===== src/rtl/multiplication_dispatcher_pkg.sv =====
// multiplication_dispatcher_pkg: FSM states, default FIFO entry layout and default sizes.
// The entry carries a tag field only when MULTIPLICATION_DISPATCHER_TAG_EN is defined.
package multiplication_dispatcher_pkg;
  localparam int DEF_WIDTH = 8;
  localparam int DEF_DEPTH = 4;
  localparam int DEF_TAG_WIDTH = 4;
  typedef enum logic [1:0] {IDLE, START, WAIT, RESPOND} state_t;
  typedef struct packed {
`ifdef MULTIPLICATION_DISPATCHER_TAG_EN
    logic [DEF_TAG_WIDTH-1:0] tag;
`endif
    logic [DEF_WIDTH-1:0] multiplicand;
    logic [DEF_WIDTH-1:0] multiplier;
  } entry_t;
endpackage


===== src/rtl/dispatcher_fifo.sv =====
// dispatcher_fifo: power-of-two synchronous FIFO with occupancy count.
// The entry layout is a type parameter so the dispatcher can size it from its own WIDTH.
module dispatcher_fifo
  import multiplication_dispatcher_pkg::*;
#(
  parameter int DEPTH = DEF_DEPTH,
  parameter type data_t = entry_t
) (
  input  logic                         clock,
  input  logic                         reset_in,
  input  logic                         push,
  input  logic                         pop,
  input  data_t                        wdata,
  output data_t                        rdata,
  output logic                         full,
  output logic                         empty,
  output logic [$clog2(DEPTH+1)-1:0]   count
);
  localparam int AW = $clog2(DEPTH);
  localparam int CW = $clog2(DEPTH + 1);
  data_t mem [DEPTH];
  logic [AW-1:0] wr_ptr, rd_ptr;
  logic do_push, do_pop;
  assign full = count == CW'(DEPTH);
  assign empty = count == '0;
  assign do_push = push && !full;
  assign do_pop = pop && !empty;
  assign rdata = mem[rd_ptr];
  always_ff @(posedge clock)
    if (do_push) mem[wr_ptr] <= wdata;
  // Pointers are AW bits wide, so wrapping modulo DEPTH is free.
  always_ff @(posedge clock or negedge reset_in)
    if (!reset_in) begin
      wr_ptr <= '0;
      rd_ptr <= '0;
      count <= '0;
    end else begin
      if (do_push) wr_ptr <= wr_ptr + AW'(1);
      if (do_pop) rd_ptr <= rd_ptr + AW'(1);
      count <= count + CW'(do_push) - CW'(do_pop);
    end
endmodule


===== src/rtl/multiplication_dispatcher.sv =====
// multiplication_dispatcher: queues operand pairs and runs them one at a time through the
// sequential multiplicator; tag ports exist only with MULTIPLICATION_DISPATCHER_TAG_EN.
module multiplication_dispatcher
  import multiplication_dispatcher_pkg::*;
#(
  parameter int WIDTH = DEF_WIDTH,
`ifdef MULTIPLICATION_DISPATCHER_TAG_EN
  parameter int TAG_WIDTH = DEF_TAG_WIDTH,
`endif
  parameter int DEPTH = DEF_DEPTH
) (
  input  logic                         clock,
  input  logic                         reset_in,
`ifdef MULTIPLICATION_DISPATCHER_TAG_EN
  input  logic [TAG_WIDTH-1:0]         req_tag_in,
  output logic [TAG_WIDTH-1:0]         rsp_tag_out,
`endif
  input  logic                         req_valid_in,
  output logic                         req_ready_out,
  input  logic [WIDTH-1:0]             req_multiplicand_in,
  input  logic [WIDTH-1:0]             req_multiplier_in,
  output logic                         mul_start_out,
  output logic [WIDTH-1:0]             mul_multiplicand_out,
  output logic [WIDTH-1:0]             mul_multiplier_out,
  input  logic                         mul_done_in,
  input  logic [2*WIDTH-1:0]           mul_product_in,
  input  logic                         mul_overflow_in,
  output logic                         rsp_valid_out,
  input  logic                         rsp_ready_in,
  output logic [2*WIDTH-1:0]           rsp_product_out,
  output logic                         rsp_overflow_out,
  output logic [$clog2(DEPTH+1)-1:0]   count_out
);
  typedef struct packed {
`ifdef MULTIPLICATION_DISPATCHER_TAG_EN
    logic [TAG_WIDTH-1:0] tag;
`endif
    logic [WIDTH-1:0] multiplicand;
    logic [WIDTH-1:0] multiplier;
  } job_t;
  state_t state, state_nx;
  job_t wdata, head;
  logic full, empty, pop, done_q, done_rise;
`ifdef MULTIPLICATION_DISPATCHER_TAG_EN
  logic [TAG_WIDTH-1:0] tag_q;
`endif
  always_comb begin
    wdata.multiplicand = req_multiplicand_in;
    wdata.multiplier = req_multiplier_in;
`ifdef MULTIPLICATION_DISPATCHER_TAG_EN
    wdata.tag = req_tag_in;
`endif
  end
  assign req_ready_out = !full;
  assign pop = (state == IDLE) && !empty;
  // Edge, not level: a done still high from the previous job must not complete this one.
  assign done_rise = mul_done_in && !done_q;
  dispatcher_fifo #(.DEPTH(DEPTH), .data_t(job_t)) u_fifo (
    .clock,
    .reset_in,
    .push  (req_valid_in),
    .pop,
    .wdata,
    .rdata (head),
    .full,
    .empty,
    .count (count_out)
  );
  always_comb begin
    state_nx = state;
    case (state)
      IDLE:    state_nx = empty ? IDLE : START;
      START:   state_nx = WAIT;
      WAIT:    state_nx = done_rise ? RESPOND : WAIT;
      RESPOND: state_nx = rsp_ready_in ? IDLE : RESPOND;
      default: state_nx = IDLE;
    endcase
  end
  always_ff @(posedge clock or negedge reset_in)
    if (!reset_in) state <= IDLE;
    else state <= state_nx;
  always_ff @(posedge clock or negedge reset_in)
    if (!reset_in) begin
      done_q <= 1'b0;
      mul_start_out <= 1'b0;
      mul_multiplicand_out <= '0;
      mul_multiplier_out <= '0;
      rsp_valid_out <= 1'b0;
      rsp_product_out <= '0;
      rsp_overflow_out <= 1'b0;
`ifdef MULTIPLICATION_DISPATCHER_TAG_EN
      tag_q <= '0;
      rsp_tag_out <= '0;
`endif
    end else begin
      done_q <= mul_done_in;
      mul_start_out <= pop;
      if (pop) begin
        mul_multiplicand_out <= head.multiplicand;
        mul_multiplier_out <= head.multiplier;
`ifdef MULTIPLICATION_DISPATCHER_TAG_EN
        tag_q <= head.tag;
`endif
      end
      if (state == WAIT && done_rise) begin
        rsp_valid_out <= 1'b1;
        rsp_product_out <= mul_product_in;
        rsp_overflow_out <= mul_overflow_in;
`ifdef MULTIPLICATION_DISPATCHER_TAG_EN
        rsp_tag_out <= tag_q;
`endif
      end else if (state == RESPOND && rsp_ready_in) begin
        rsp_valid_out <= 1'b0;
      end
    end
endmodule

===== config.mk =====
export PLATFORM = asap7
export DESIGN_NAME = multiplication_dispatcher
export DESIGN_NICKNAME = d
export VERILOG_FILES = /design/src/rtl/multiplication_dispatcher_pkg.sv /design/src/rtl/dispatcher_fifo.sv /design/src/rtl/multiplication_dispatcher.sv
export SDC_FILE = /design/constraint.sdc
export NUM_CORES = 1
export LEC_CHECK = 0
export BUFFER_PORTS_ARGS = -buffer_cell BUFx2_ASAP7_75t_R
export CELL_PAD_IN_SITES_DETAIL_PLACEMENT = 1
export CELL_PAD_IN_SITES_GLOBAL_PLACEMENT = 1
export CORE_MARGIN = 0.5
export CORE_UTILIZATION = 40
export CORNER = BC
export DETAILED_ROUTE_END_ITERATION = 10
export PLACE_DENSITY_LB_ADDON = 0.1
export SLEW_MARGIN = 10
export SYNTH_ARGS = -nofsm -noshare
export SYNTH_HDL_FRONTEND = slang
export SYNTH_HIERARCHICAL = 1
export SYNTH_MINIMUM_KEEP_SIZE = 0
export SYNTH_SLANG_ARGS = --single-unit

===== constraint.sdc =====
# times in ps, capacitances in fF
create_clock -name clock -period 230 [get_ports clock]
set_input_delay 23 -clock clock [delete_from_list [all_inputs] [get_ports clock]]
set_output_delay 23 -clock clock [all_outputs]
set_load 5 [all_outputs]

==> results.yml, run 1 <==
detailed_routing:
  wl_m3_um: 715
  num_vias: 5114
  drc: 0
  avgViaCountPerCell: 6.237
  m4_length_um: 83
  drt_first_pass_iters: 3
  drt_iter0_drc: 122
  wl_per_cell_um: 1.820
  drt_wl_total_mm: 1.492
  antenna_left: 0
  drt-m2-wl_um: 664
cells_and_area:
  multi_input_area_um2: 31.23
  mostFrequentLayoutCells: "134 x BUFx2, 78 x INVx1, 66 x NAND2x1, 64 x DFFHQNx1, 56 x AO21x1"
  insertedDiodeCount: 0
  instances_no_fill: 820
  area_growth_pct: 20.63
  layout.nets: 754
  drive_gt1_share_pct: 39.72
  layout_commonest_cell: "BUFx2"
  fillCellCount: 1236
  final-seq-area_um2: 35.72
placement:
  port_buffers: 76
  pre_cts_slack_ps: 5.002
  dp_hpwl_um: 998.6
  dp_cells: 746
  place_congestion: 0.5417
clock_network:
  cts_sinks: 109
  cts_root_buf: "BUFx4"
  tritoncts: "built"
  cts_max_level: 3
  cts_made_buffers: 9
  cts_max_path_buffers: 2
  insertion_delay_ps: 50
  clkTransAtPathRegs_ps: 22
synth:
  synth_area_per_cell_um2: 0.1353
  synth-main-ff-cell: "DFFHQNx1"
  async_reset_ff_share_pct: 41.28
  synth_comb_area_leader: "compound AO/OA/AOI/OAI gates"
  synth_cell_type_count: 30
  yosys.area_share.xor_xnor_pct: 1.517
  synth_simple_gate_area_share_pct: 18.54
  syn_inst: 547
  yosys_warnings: 33
  yosysSeqAreaShare_pct: 48.27
  synth_compound_area_share_pct: 21.63
  synth_seq_cells: 109
  yosys.area_share.adder_pct: 0.2758
  netlist_area_um2: 74.01
timing:
  finalHoldViolations: 0
  drv_slew: 0
  fmax_mhz: 4408
  period_share_pct: 98.63
  finalSetupViolations: 0
  whs_ps: 2.406
  rsz0062_at_grt: "no"
  finClkSkew_ps: 4.011
  worst_slack_ps: 3.156
  slew_headroom_pct: 49.49
  tightest_slew_ps: 161.6
  min_period_ps: 226.8
grt:
  grt_busiest_layer: "M2"
  grt-ovfl-total: 0
  grt_pass1_wl_mm: 2.429
  grt_max_degree: 67
  gr-usage-all-layers_pct: 8.885
  grt_pass1_vias: 4965
  grt_util_m2_pct: 21.71
  use_m4_pct: 1.835
  grtUsagem3_pct: 17.50
critical_path:
  cp_slowest_cell: "DFFASRHQNx1"
  crit_fanout: 4
  cpMostUsedCell: "XNOR2x2"
  slowest_delay_ps: 48
  critical_path_buf_inv_count: 1
  cp_cell_sequence: "AND3x4 > OR3x2 > INVx4 > XOR2x2 > NAND2x2 > FAx1 > XNOR2x2 > XNOR2x2"
  startpoint_type: "flop"
  cp.required_ps: 267
  critPathKind: "flop to flop"
  critical-path-top-delay-family: "XOR/XNOR gates"
  cp.arrival_ps: 263
  end_kind: "flop"
power:
  peakVddDrop_mv: 10.81
  power_density_nw_per_um2: 46050
  leakagePower_nw: 47.41
  total_power_mw: 4.111
run:
  cap_violations: 0
floorplanning:
  die_area_um2: 213.2
  core.rowCount: 50
  start_util_pct: 40.45
  die_y_um: 14.60
  die_w_um: 14.60
  ios: 77
  core-area_um2: 183.0
min_path:
  hold_path.class: "input port to flop"
outcome:
  status: "finished clean"
[area by class of cell]
type	instances	area share (%)
Tie cell	45	2.205
Inverter	82	4.132
Clock buffer	14	2.025
Tap cell	100	3.266
Timing Repair Buffer	151	13.21
Clock inverter	2	0.1633
Multi-Input combinational cell	317	34.98
Sequential cell	109	40.01
[sequential cells by signal, indices dropped and copies added, names as in the netlist]
register              flops
u_fifo/rd_ptr             2
rsp_valid_out             1
u_fifo/wr_ptr             2
mul_multiplicand_out      8
done_q                    1
mul_multiplier_out        8
rsp_product_out          16
u_fifo/mem               64
mul_start_out             1
rsp_overflow_out          1
u_fifo/count              3
state                     2
[cell usage after synthesis, types with 7 or more instances]
library cell,count,share of area [%]
DFFASRHQNx1,45,23
NOR2x1,20,2.4
OA21x2,53,7.3
DFFHQNx1,64,25
AO21x1,56,6.6
BUFx3,11,1.3
AO21x2,25,3.4
NAND2x1,67,7.9
OA211x2,19,3.0
AND3x1,18,2.1
BUFx6f,7,1.4
INVx1,79,4.7
AND4x1,33,4.6
BUFx2,16,1.6
[final timing paths]
| check | from | endpoint | slack, ps | cells after the start |
|---|---|---|---|---|
| worst max-delay path | u_fifo/count[0] | u_fifo/count[2] | 3 | 8 |
| worst min-delay path | req_multiplier_in[0] | u_fifo/mem[3][0] | 2 | 3 |
| worst max register to register | u_fifo/count[0] | u_fifo/count[2] | 3 | 8 |
| worst min register to register | rsp_product_out[0] | rsp_product_out[0] | 40 | 1 |
| max in group asynchronous | reset_in | u_fifo/rd_ptr[1] | 186 | 2 |
| min in group asynchronous | reset_in | rsp_product_out[12] | 4 | 2 |
[cells by family (layout without fill, tap and decap cells)]
| logic type | count (synthesis) | after routing |
|---|---|---|
| adder cells (fa/ha/maj) | 1 | 1 |
| buffers and inverters | 119 | 249 |
| other | 2 | 45 |
| XOR/XNOR | 7 | 7 |
| AO/OA/AOI/OAI | 160 | 160 |
| flip-flops | 109 | 109 |
| AND/OR/NAND/NOR | 149 | 149 |
[where the power goes]
part,leakage (nW),internal (mW),switching [mW]
combinational,31.1,1.06,1.10
sequential,14.7,1.30,0.212
clock,1.59,0.202,0.232
[repair_timing]
action                     in CTS  in global routing
hold endpoints to repair       89                 16
hold buffers                   47                 10
gates resized for setup         0                  0
setup endpoints to repair       0                  1
setup buffers                   0                  1
[layer usage]
layer  share of wire [%]  vias up
M7                     0        -
M6                     0        0
M5                   1.9        0
M4                   5.6       37
M3                    48      167
M2                    45     2829
M1                     -     2081
[worst min-delay path, stage by stage]
cell and delay, ps:
BUFx2 11, BUFx2 15, AO21x1 16
[metrics by stage]
stage	setup TNS, ps	cell area [µm²]	utilization (%)
floorplan	-32.60	76.11	-
global placement	0	83.08	45.40
detailed placement	0	83.08	45.40
CTS	0	88.46	48.34
global route	0	89.27	48.79
finish	0	89.27	48.79
No activity file was read; power rests on OpenSTA's default activity.
==> inputs of run 2 (changes only) <==
--- a/config.mk
+++ b/config.mk
@@ -9,9 +9,10 @@
 export CELL_PAD_IN_SITES_DETAIL_PLACEMENT = 1
 export CELL_PAD_IN_SITES_GLOBAL_PLACEMENT = 1
 export CORE_MARGIN = 0.5
-export CORE_UTILIZATION = 40
+export CORE_UTILIZATION = 39
 export CORNER = BC
 export DETAILED_ROUTE_END_ITERATION = 10
+export MAX_ROUTING_LAYER = M5
 export PLACE_DENSITY_LB_ADDON = 0.1
 export SLEW_MARGIN = 10
 export SYNTH_ARGS = -nofsm -noshare
==> run 2 against run 1 <==
Hold slack improved by 0.27 ps. Critical path depth unchanged. Combinational power about the same. Sequential cell count stayed put. Non-clock buffer count shrank 1. Critical path type unchanged.
==> results.yml, run 2 (synthesized netlist as in run 1, its figures left out) <==
cells_and_area:
  reg_top3: "u_fifo/mem x64, rsp_product_out x16"
  largest_register: "u_fifo/mem"
  mostFrequentLayoutCells: "127 x BUFx2, 78 x INVx1, 66 x NAND2x1, 64 x DFFHQNx1, 56 x AO21x1"
  layout.nets: 753
  layout_commonest_cell: "BUFx2"
  fillCellCount: 1256
  insertedDiodeCount: 0
  area_growth_pct: 20.06
  drive_gt1_share_pct: 39.55
  largest_reg_flops: 64
detailed_routing:
  antenna_left: 0
  avgViaCountPerCell: 6.241
  drc: 0
  drt_first_pass_iters: 2
  num_vias: 5105
  drt_wl_total_mm: 1.517
  drt_iter0_drc: 103
  wl_per_cell_um: 1.855
timing:
  finClkSkew_ps: 3.664
  fmax_mhz: 4475
  slew_headroom_pct: 51.39
  tightest_slew_ps: 155.5
  drv_slew: 0
  whs_ps: 2.677
  finalSetupViolations: 0
  period_share_pct: 97.16
  rsz0062_at_grt: "no"
  finalHoldViolations: 0
  min_period_ps: 223.5
  worst_slack_ps: 6.541
floorplanning:
  ios: 77
  core.rowCount: 50
  die_area_um2: 218.3
  die_y_um: 14.78
  core-area_um2: 185.2
  start_util_pct: 39.97
  die_w_um: 14.78
min_path:
  min_to: "u_fifo/mem[3][15]"
  holdPathStages: 3
  hold_path.class: "input port to flop"
  min_from: "req_multiplicand_in[7]"
clock_network:
  clkTransAtPathRegs_ps: 23
  cts_made_buffers: 9
  cts_max_level: 3
  insertion_delay_ps: 50
  cts_max_path_buffers: 2
  cts_root_buf: "BUFx4"
  cts_sinks: 109
  tritoncts: "built"
  cts_resized: 0
placement:
  dp_hpwl_um: 999.5
  place_congestion: 0.5609
  pre_cts_slack_ps: 5.708
  port_buffers: 76
critical_path:
  crit_fanout: 4
  r2r-end: "u_fifo/count[2]"
  reg2reg_slack_ps: 7
  cp.arrival_ps: 263
  cpMostUsedCell: "XNOR2x2"
  cp-startpoint: "u_fifo/count[2]"
  end_kind: "flop"
  rr_worst_depth: 8
  startpoint_type: "flop"
  critPathKind: "flop to flop"
  cp_slowest_cell: "DFFASRHQNx1"
  slowest_delay_ps: 48
  cp.required_ps: 269
  cp_cell_sequence: "AND3x4 > OR3x2 > INVx4 > XOR2x2 > NAND2x2 > FAx1 > XNOR2x2 > XNOR2x2"
  r2r_start: "u_fifo/count[2]"
grt:
  grt_pass1_vias: 5141
  grt_max_degree: 46
  gr-usage-all-layers_pct: 11.60
  grt-ovfl-total: 0
  grt_pass1_wl_mm: 2.457
power:
  leakagePower_nw: 47.05
  peakVddDrop_mv: 8.618
  total_power_mw: 4.089
  power_density_nw_per_um2: 46020
outcome:
  status: "finished clean"
run:
  cap_violations: 0
## run 2: cell types whose count changed in the layout (fill, tap and decap cells not counted), sizes merged
cell / previous run / this run
BUF: 165 / 161
INV: 84 / 86
## run 2: critical path: cells and delay by family, from the launching register on
| kind | cells | cell delay, ps |
|---|---|---|
| xor+xnor | 3 | 75 |
| simple gates | 3 | 62 |
| flops | 1 | 48 |
| fa+ha+maj | 1 | 20 |
| buf+inv | 1 | 8 |
## run 2: where the power goes
part / leakage [nW] / internal, mW / switching [mW]
logic: 30.9 / 1.06 / 1.10
clock network: 1.42 / 0.172 / 0.240
registers: 14.7 / 1.30 / 0.215
total: 47.0 / 2.53 / 1.56
## run 2: how the worst max path moves through the flow
stage,slack [ps],depth (start not counted),to
floorplan,-33,9,u_fifo/count[2]
global placement,9,8,u_fifo/count[2]
detailed placement,6,8,u_fifo/count[2]
CTS,4,8,u_fifo/count[2]
global route,1,8,u_fifo/count[2]
finish,7,8,u_fifo/count[2]
## run 2: per-layer routing
layer	routed length [µm]	track usage, %	up-vias
M5	40	2.763	0
M2	653	20.86	2813
M1	-	-	2078
M6	0	-	0
M3	737	18.36	172
M4	86	1.496	42
M7	0	-	-
## run 2: stage by stage
stage               instances  util [%]  TNS, ps  cell area (µm²)
floorplan                 590         -   -32.60            76.11
finish                    818     47.98        0            88.85
CTS                       816     47.90        0            88.69
global route              818     47.98        0            88.85
global placement          751     44.98        0            83.28
detailed placement        751     44.98        0            83.28
## run 2: area by class of cell
class	count	area [µm²]	share of cell area (%)
tap	100	2.916	3.282
tie	45	1.968	2.215
timing repair buffer	150	11.56	13.01
multi-input combinational	317	31.23	35.15
clock inverter	4	0.2916	0.3282
inverter	82	3.689	4.152
sequential	109	35.72	40.20
clock buffer	11	1.473	1.657
## run 2: timing repair
action	in CTS	in global routing
setup endpoints to repair	0	1
hold endpoints to repair	87	1
setup buffers	0	1
hold buffers	50	1
==> inputs of run 3 (changes only) <==
==> constraint.sdc (replaced) <==
# times in ps, capacitances in fF
create_clock -name clock -period 215 [get_ports clock]
set_input_delay 21.5 -clock clock [delete_from_list [all_inputs] [get_ports clock]]
set_output_delay 21.5 -clock clock [all_outputs]
set_load 5 [all_outputs]
==> run 3 against run 2 <==
Hold slack worse by 4.4 ps. The run now ends with hold timing, setup timing unresolved. Utilization up 0.36 points. Non-clock buffer count increased by 7. Setup slack worse by 12 ps. Total power rose by 7.8%. Critical path type unchanged. Largest power group unchanged. Register-to-register slack worse by 12 ps. Via count increased by 2.3%.
==> results.yml, run 3 (synthesized netlist as in run 1, its figures left out) <==
critical_path:
  reg2reg_slack_ps: -6
  r2r-end: "u_fifo/count[2]"
  critPathKind: "flop to flop"
  critical_path_buf_inv_count: 1
  cp_cell_sequence: "AND3x4 > OR3x2 > INVx4 > XOR2x2 > NAND2x2 > FAx1 > XNOR2x2 > XNOR2x2"
  slowest_delay_ps: 47
  end_kind: "flop"
  r2r_start: "u_fifo/count[0]"
  cp.arrival_ps: 260
  crit_fanout: 3
  cpMostUsedCell: "XNOR2x2"
  startpoint_type: "flop"
  cp.required_ps: 255
  cp_slowest_cell: "DFFASRHQNx1"
  rr_worst_depth: 8
  critical-path-top-delay-family: "XOR/XNOR gates"
detailed_routing:
  drc: 0
  num_vias: 5220
  drt_first_pass_iters: 4
  avgViaCountPerCell: 6.320
  drt_wl_total_mm: 1.547
  antenna_left: 0
  wl_per_cell_um: 1.873
  drt_iter0_drc: 98
run:
  cap_violations: 0
outcome:
  status: "finished with violations"
  violations: "hold timing, setup timing"
power:
  peakVddDrop_mv: 8.635
  power_density_nw_per_um2: 49230
  leakagePower_nw: 47.63
floorplanning:
  die_w_um: 14.78
  core-area_um2: 185.2
  die_area_um2: 218.3
  start_util_pct: 39.97
  ios: 77
  die_y_um: 14.78
  core.rowCount: 50
grt:
  gr-usage-all-layers_pct: 11.68
  grt-ovfl-total: 0
  grt_pass1_vias: 5194
  grt_max_degree: 46
  grt_pass1_wl_mm: 2.477
cells_and_area:
  layout.nets: 760
  layout_commonest_cell: "BUFx2"
  reg_top3: "u_fifo/mem x64, rsp_product_out x16"
  largest_reg_flops: 64
  fillCellCount: 1292
  area_growth_pct: 20.96
  drive_gt1_share_pct: 40.22
  insertedDiodeCount: 0
  instances_no_fill: 826
  largest_register: "u_fifo/mem"
  mostFrequentLayoutCells: "132 x BUFx2, 78 x INVx1, 66 x NAND2x1, 64 x DFFHQNx1, 56 x AO21x1"
timing:
  whs_ps: -1.735
  drv_slew: 0
  rsz0062_at_grt: "yes"
  finClkSkew_ps: 4.001
  fmax_mhz: 4529
  finalHoldViolations: 1
  min_period_ps: 220.8
  finalSetupViolations: 1
  tightest_slew_ps: 175.5
  slew_headroom_pct: 45.17
  period_share_pct: 102.7
  worst_slack_ps: -5.784
  finalSetupTns_ps: -5.784
clock_network:
  cts_resized: 0
  cts_made_buffers: 9
  cts_max_path_buffers: 2
  insertion_delay_ps: 50
  cts_sinks: 109
  tritoncts: "built"
  cts_max_level: 3
  cts_root_buf: "BUFx4"
  clkTransAtPathRegs_ps: 25
placement:
  dp_hpwl_mm: 1.002
  dp_cells: 752
  port_buffers: 76
  place_congestion: 0.5659
min_path:
  hold_path.class: "input port to asynchronous set/reset pin"
-- run 3: cell types whose count changed in the layout (fill, tap and decap cells not counted) --
cell / change
BUFx3: +4
BUFx2: +5
BUFx4f: -1
BUFx24: -1
BUFx12: +2
INVx4: +1
BUFx8: +1
INVx3: -3
-- run 3: per-stage QoR --
step	util (%)	power, mW	worst slack [ps]	hold slack, ps	area (µm²)
floorplan	-	3.591	-47.60	4.597	76.11
global placement	45.02	3.926	-6.593	25.16	83.37
detailed placement	45.02	3.951	-10.02	25.62	83.37
CTS	48.35	4.431	-7.478	1.537	89.52
global route	48.35	4.569	-9.377	0.9035	89.52
finish	48.35	4.407	-5.784	-1.735	89.52
-- run 3: where the power goes --
part	leakage [nW]	internal (mW)	switching, mW	total, mW
Clock	1.49	0.202	0.251	0.453
Combinational	31.4	1.15	1.20	2.35
Sequential	14.7	1.39	0.219	1.61
Total	47.6	2.74	1.67	4.41
-- run 3: worst max-delay path by stage --
stage / from / endpoint / slack [ps] / cells past startpoint
finish: u_fifo/count[0] / u_fifo/count[2] / -6 / 8
global route: u_fifo/count[0] / u_fifo/count[2] / -9 / 8
CTS: u_fifo/count[2] / u_fifo/count[2] / -7 / 8
detailed placement: u_fifo/count[0] / u_fifo/count[2] / -10 / 8
global placement: u_fifo/count[0] / u_fifo/count[2] / -7 / 8
floorplan: u_fifo/count[1] / u_fifo/count[2] / -48 / 9
-- run 3: final cells by class --
type | count | area (µm²) | area share, %
tie | 45 | 1.968 | 2.199
sequential | 109 | 35.72 | 39.90
timing repair buffer | 157 | 12.13 | 13.55
clock inverter | 2 | 0.1604 | 0.1792
clock buffer | 14 | 1.706 | 1.906
multi-input combinational | 317 | 31.23 | 34.89
inverter | 82 | 3.689 | 4.121
tap | 100 | 2.916 | 3.257
-- run 3: per-layer routing --
| layer | wire (µm) | GRT usage, % | up-vias | share of wire (%) |
|---|---|---|---|---|
| M6 | 0 | - | 0 | 0 |
| M3 | 769 | 18.60 | 172 | 50 |
| M2 | 653 | 20.99 | 2917 | 42 |
| M4 | 85 | 1.533 | 38 | 5.5 |
| M1 | - | - | 2093 | - |
| M7 | 0 | - | - | 0 |
| M5 | 38 | 2.609 | 0 | 2.5 |
-- run 3: what timing repair did --
action / 4_1_cts / 5_1_grt
hold buffers: 54 / 0
setup buffers: 4 / 0
pin swaps: 6 / 4
endpoints found under the setup margin: 1 / 1
endpoints found under the hold margin: 91 / 0
